[src/rtl/bus_pkg.sv]
// Shared definitions for the serial system-bus ports: state encoding, default width, line levels.
// Latency: n/a (types and constants only).
// Backpressure: n/a. The PARITY state exists only when SLAVE_OUT_PARITY_EN is defined.
package bus_pkg;

  // Frame sequencer states; PARITY is only present in parity-enabled builds.
`ifdef SLAVE_OUT_PARITY_EN
  typedef enum logic [2:0] {
    IDLE,
    WAIT_MASTER,
    START,
    DATA,
    PARITY,
    DONE
  } port_state_t;
`else
  typedef enum logic [2:0] {
    IDLE,
    WAIT_MASTER,
    START,
    DATA,
    DONE
  } port_state_t;
`endif

  localparam int   DEFAULT_DATA_WIDTH = 8;
  localparam logic IDLE_LINE          = 1'b1;
  localparam logic START_BIT          = 1'b0;

endpackage

[src/rtl/piso_shift_reg.sv]
// Parallel-in serial-out register: loads a word, shifts right, presents bit 0 as the serial bit.
// Latency: load or shift takes effect on the next rising edge; sout follows q[0] directly.
// Backpressure: none; the controlling FSM decides when to load and shift.
module piso_shift_reg #(
  parameter int WIDTH = 8
) (
  input  logic             clk,
  input  logic             reset,
  input  logic             load,
  input  logic             shift,
  input  logic [WIDTH-1:0] din,
  output logic             sout
);

  logic [WIDTH-1:0] q;

  assign sout = q[0];

  // Load has priority over shift; zero is shifted into the MSB.
  always_ff @(posedge clk) begin
    if (reset) begin
      q <= '0;
    end else if (load) begin
      q <= din;
    end else if (shift) begin
      q <= {1'b0, q[WIDTH-1:1]};
    end
  end

endmodule

[src/rtl/slave_out_serial_port.sv]
// Slave return-path transmitter: captures a word, waits for master_ready, sends start bit + LSB-first data.
// Latency: start bit one cycle after master_ready is sampled, tx_done DATA_WIDTH+2 cycles after it.
// Backpressure: slave_ready high only in IDLE; master_ready only gates the start. SLAVE_OUT_PARITY_EN adds an even-parity bit.
module slave_out_serial_port
  import bus_pkg::*;
#(
  parameter int DATA_WIDTH = DEFAULT_DATA_WIDTH
) (
  input  logic                  clk,
  input  logic                  reset,
  input  logic [DATA_WIDTH-1:0] data_in,
  input  logic                  master_ready,
  input  logic                  slave_valid,
  output logic                  slave_ready,
  output logic                  tx_data,
  output logic                  tx_done
);

  // Wide enough to hold DATA_WIDTH itself, so the count never wraps inside a frame.
  localparam int              CNT_W    = $clog2(DATA_WIDTH) + 1;
  localparam logic [CNT_W-1:0] LAST_CNT = CNT_W'(DATA_WIDTH);

  port_state_t      state;
  logic [CNT_W-1:0] bit_cnt;
  logic             sr_load;
  logic             sr_shift;
  logic             sr_out;
`ifdef SLAVE_OUT_PARITY_EN
  logic             par_bit;
`endif

  // Capture only from IDLE; shift every time a data bit is moved onto the registered line.
  assign sr_load  = (state == IDLE) && slave_valid;
  assign sr_shift = (state == START) || ((state == DATA) && (bit_cnt != LAST_CNT));

  piso_shift_reg #(
    .WIDTH(DATA_WIDTH)
  ) u_shift (
    .clk  (clk),
    .reset(reset),
    .load (sr_load),
    .shift(sr_shift),
    .din  (data_in),
    .sout (sr_out)
  );

  // Frame sequencer; every output is registered, so the line shows the value chosen on the previous edge.
  always_ff @(posedge clk) begin
    if (reset) begin
      state       <= IDLE;
      slave_ready <= 1'b1;
      tx_data     <= IDLE_LINE;
      tx_done     <= 1'b0;
      bit_cnt     <= '0;
`ifdef SLAVE_OUT_PARITY_EN
      par_bit     <= 1'b0;
`endif
    end else begin
      tx_done <= 1'b0;
      case (state)
        IDLE: begin
          tx_data <= IDLE_LINE;
          if (slave_valid) begin
            state       <= WAIT_MASTER;
            slave_ready <= 1'b0;
            bit_cnt     <= '0;
`ifdef SLAVE_OUT_PARITY_EN
            par_bit     <= ^data_in;
`endif
          end
        end
        WAIT_MASTER: begin
          if (master_ready) begin
            state   <= START;
            tx_data <= START_BIT;
          end
        end
        START: begin
          // Bit 0 goes on the line as START ends; the counter tracks bits already sent.
          state   <= DATA;
          tx_data <= sr_out;
          bit_cnt <= bit_cnt + CNT_W'(1);
        end
        DATA: begin
          if (bit_cnt == LAST_CNT) begin
`ifdef SLAVE_OUT_PARITY_EN
            state   <= PARITY;
            tx_data <= par_bit;
`else
            state   <= DONE;
            tx_data <= IDLE_LINE;
            tx_done <= 1'b1;
`endif
          end else begin
            tx_data <= sr_out;
            bit_cnt <= bit_cnt + CNT_W'(1);
          end
        end
`ifdef SLAVE_OUT_PARITY_EN
        PARITY: begin
          state   <= DONE;
          tx_data <= IDLE_LINE;
          tx_done <= 1'b1;
        end
`endif
        DONE: begin
          state       <= IDLE;
          slave_ready <= 1'b1;
          tx_data     <= IDLE_LINE;
        end
        default: begin
          state       <= IDLE;
          slave_ready <= 1'b1;
          tx_data     <= IDLE_LINE;
        end
      endcase
    end
  end

endmodule

[config.mk]
export PLATFORM = ihp-sg13g2
export DESIGN_NAME = slave_out_serial_port
export DESIGN_NICKNAME = d
export VERILOG_FILES = /design/src/rtl/bus_pkg.sv /design/src/rtl/piso_shift_reg.sv /design/src/rtl/slave_out_serial_port.sv
export SDC_FILE = /design/constraint.sdc
export NUM_CORES = 1
export LEC_CHECK = 0
export BUFFER_PORTS_ARGS = -buffer_cell sg13g2_buf_1
export CORE_AREA = 20 20 83 86
export CTS_CLUSTER_DIAMETER = 120
export DETAILED_ROUTE_END_ITERATION = 10
export DIE_AREA = 0 0 103 106
export PLACE_DENSITY_LB_ADDON = 0.08
export SYNTH_ARGS = -nofsm -noshare
export SYNTH_HDL_FRONTEND = slang
export SYNTH_HIERARCHICAL = 1
export SYNTH_SLANG_ARGS = --single-unit
[constraint.sdc]
create_clock -name clk -period 1 [get_ports clk]
set_input_delay 0.1 -clock clk [delete_from_list [all_inputs] [get_ports clk]]
set_output_delay 0.1 -clock clk [all_outputs]
set_load 0.1 [all_outputs]
==> impl_metrics.tcl <==
set metrics [dict create \
    multi_input_area_um2 751 \
    nets 161 \
    syn_to_final_growth_pct 18.4 \
    cts_tree "built" \
    ys_types 24 \
    drv_cap 0 \
    crit_path_start "state[0]$_SDFFE_PP0P_" \
    clock.fmax_ghz 0.997 \
    synth_area_leaders "dfrbpq_1 51%, mux2_1 7.3%, o21ai_1 7.3%" \
    fp.dieH_um 106 \
    timing.hold.ws_ps 107 \
    start_kind "flip-flop" \
    dp_slack_ps -118 \
    antenna_cells 0 \
    gr-usage-all-layers 0.0392 \
    start_util 0.462 \
    syn_area_um2 1740 \
    yosysSeqAreaShare 0.506 \
    grt_use_metal4 0 \
    antenna_left 0 \
    antenna_found_initial 0 \
    die_w_um 103 \
    cts.sinks 18 \
    clock_latency_ps 190 \
    drc 0 \
    metal2Wirelength_um 1510 \
    layout_commonest_cell "buf_1" \
    grtUsagemetal2 0.102 \
    gp_congestion 0.483 \
    cts-buffers-inserted 5 \
    portBuffers 14 \
    die_area_um2 10900 \
    cts.htree.levels 2 \
    instances_no_fill 149 \
    num_vias 749 \
    p_per_area_nw_per_um2 718 \
    placed_area_um2 1990 \
    drtIter0Drc 32 \
    clockRootBuffer "buf_2" \
    setup_viol 1 \
    grt.busiest_layer "Metal2" \
    endpoint_kind "flip-flop" \
    max_stage_delay_ps 210 \
    worst_slack_ps -2.68 \
    worstPathRequired_ps 1070 \
    reg2reg_from "state[0]$_SDFFE_PP0P_" \
    drt_pass1_iterations 4 \
    leakage_nw 114 \
    cts_hold_buf 0 \
    drive_above_1_share 0.114 \
    path_class "reg2reg" \
    yosys-mux-area-fraction 0.0729 \
    seqCellArea_um2 884 \
    drt-total-wl_um 2690 \
    synthXorXnorAreaFrac 0.00833 \
    synth-simple-area-share 0.225 \
    worst_pin_slew_ps 222 \
    cts_buffer_depth 2 \
    clk_pin_slew_ps 60 \
    finClkSkew_ps 10.5 \
    dr_wl_metal3_um 1130 \
    hold_class "in2reg" \
    pin_count 15 \
    rsz0062_at_grt "yes" \
    grt_pass1_vias 808 \
    dp_hpwl_um 2170 \
    slew_headroom 0.912 \
    metal3_usage 0.0609 \
    filler_cell_count 218 \
    design_area_um2 2060 \
    crit_chain "nand2_2 > nor4_2 > nor2_2 > mux2_1 > o21ai_1 > nor2_1" \
    synth_compound_area_frac 0.119 \
    cp_slowest_cell "dfrbpq_2" \
    drv_slew 0 \
    grt_max_degree 9 \
    n_tap_cell 0 \
    drv_fanout 0 \
    synth_top_area_cell "dfrbpq_1" \
    postSynthAreaPerCell_um2 17.4 \
    synth_comb_area_leader "simple AND/OR/NAND/NOR gates" \
    path_max_fanout 8 \
    hold_violations 0 \
    synthCells 100 \
    grt_pass1_wl_um 4470 \
    cp.arrival_ps 1070 \
    final_cell_mix "24 x buf_1, 18 x tiehi, 17 x dfrbpq_1" \
    wl_metal4_um 44 \
    period_needed_ps 1000 \
    dp_cells 141 \
    viasPerCell 5.03 \
    drt-wirelength-per-cell_um 18.0 \
    core_area_um2 3770 \
    synth_top_area_frac 0.506 \
    ys_seq_elements 18 \
    status "complete, but fails checks" \
    grt_overflow 0 \
    worstHoldStart "data_in[7]" \
    yosysWarningCount 4 \
    period_share 1.00 \
    tns_ps -2.68 \
    num_rows 16 \
    violations "setup timing" \
    ir_drop_v 0.00414 \
]
==> worst max-delay path, delay by kind of cell (launching register included) <==
kind / cells / cell delay, ps
mux: 1 / 170
flops: 1 / 210
simple gates: 4 / 440
compound gates: 1 / 60
==> metrics by stage <==
step | power, mW | utilization
after global placement | 1.23 | 0.528
after floorplan | 1.20 | -
after detailed placement | 1.23 | 0.528
final | 1.48 | 0.547
after CTS | 1.50 | 0.547
after global routing | 1.55 | 0.547
==> per-layer routing <==
layer   vias to the layer above  part of all wire
Metal1                      432                 -
Metal4                        0             0.016
Metal3                       10              0.42
Metal2                      307              0.56
Metal5                        -                 0
==> cells by family after synthesis <==
| logic type | count (synthesis) |
|---|---|
| buf+inv | 7 |
| xor+xnor | 1 |
| simple gates | 43 |
| flops | 18 |
| compound gates | 22 |
| mux | 7 |
| other cells | 2 |
==> where the power goes <==
group          switching, mW  total [mW]  internal (mW)
Sequential            0.0157        1.04           1.02
Clock                  0.157       0.263          0.105
Combinational          0.104       0.183         0.0787
Total                  0.277        1.48           1.20
==> cell type report <==
cell class / instances / share of cell area
Clock buffer: 5 / 0.0220
Timing Repair Buffer: 29 / 0.106
Inverter: 4 / 0.0106
Clock inverter: 2 / 0.00528
Tie cell: 18 / 0.0633
Multi-Input combinational cell: 73 / 0.364
Sequential cell: 18 / 0.428
==> final timing paths <==
path                                                  end  slack, ps  depth (start not counted)
worst max-delay path            u_shift/q[3]$_SDFFE_PP0P_         -3                          6
worst min-delay path            u_shift/q[7]$_SDFFE_PP0P_        110                          3
worst max register to register  u_shift/q[3]$_SDFFE_PP0P_         -3                          6
worst min register to register   slave_ready$_SDFFE_PP1P_        310                          2
==> cells in the mapped netlist <==
cell / number
o21ai_1: 14
or4_1: 1
nor4_2: 1
tiehi: 2
inv_1: 4
or2_1: 1
buf_8: 1
a21oi_1: 5
mux2_1: 7
buf_4: 1
nand3_1: 1
nor3_1: 5
nand2b_2: 2
nand2_2: 1
nand2b_1: 7
xor2_1: 1
buf_16: 1
nor2b_1: 5
dfrbpq_1: 18
a22oi_1: 2
nand3b_1: 1
a21o_1: 1
nor2_1: 14
nand2_1: 4
==> registers in the layout, indices dropped and copies added (netlist names) <==
register     cells
bit_cnt          4
slave_ready      1
state            3
tx_data          1
tx_done          1
u_shift/q        8
==> repair_timing <==
| item | in CTS | in global routing |
|---|---|---|
| setup endpoints to repair | 7 | 8 |
| setup buffers | 1 | 0 |
| pin swaps | 1 | 0 |
| gates cloned | 0 | 0 |
| resized for setup | 2 | 0 |
No activity file was read; power rests on OpenSTA's default activity.
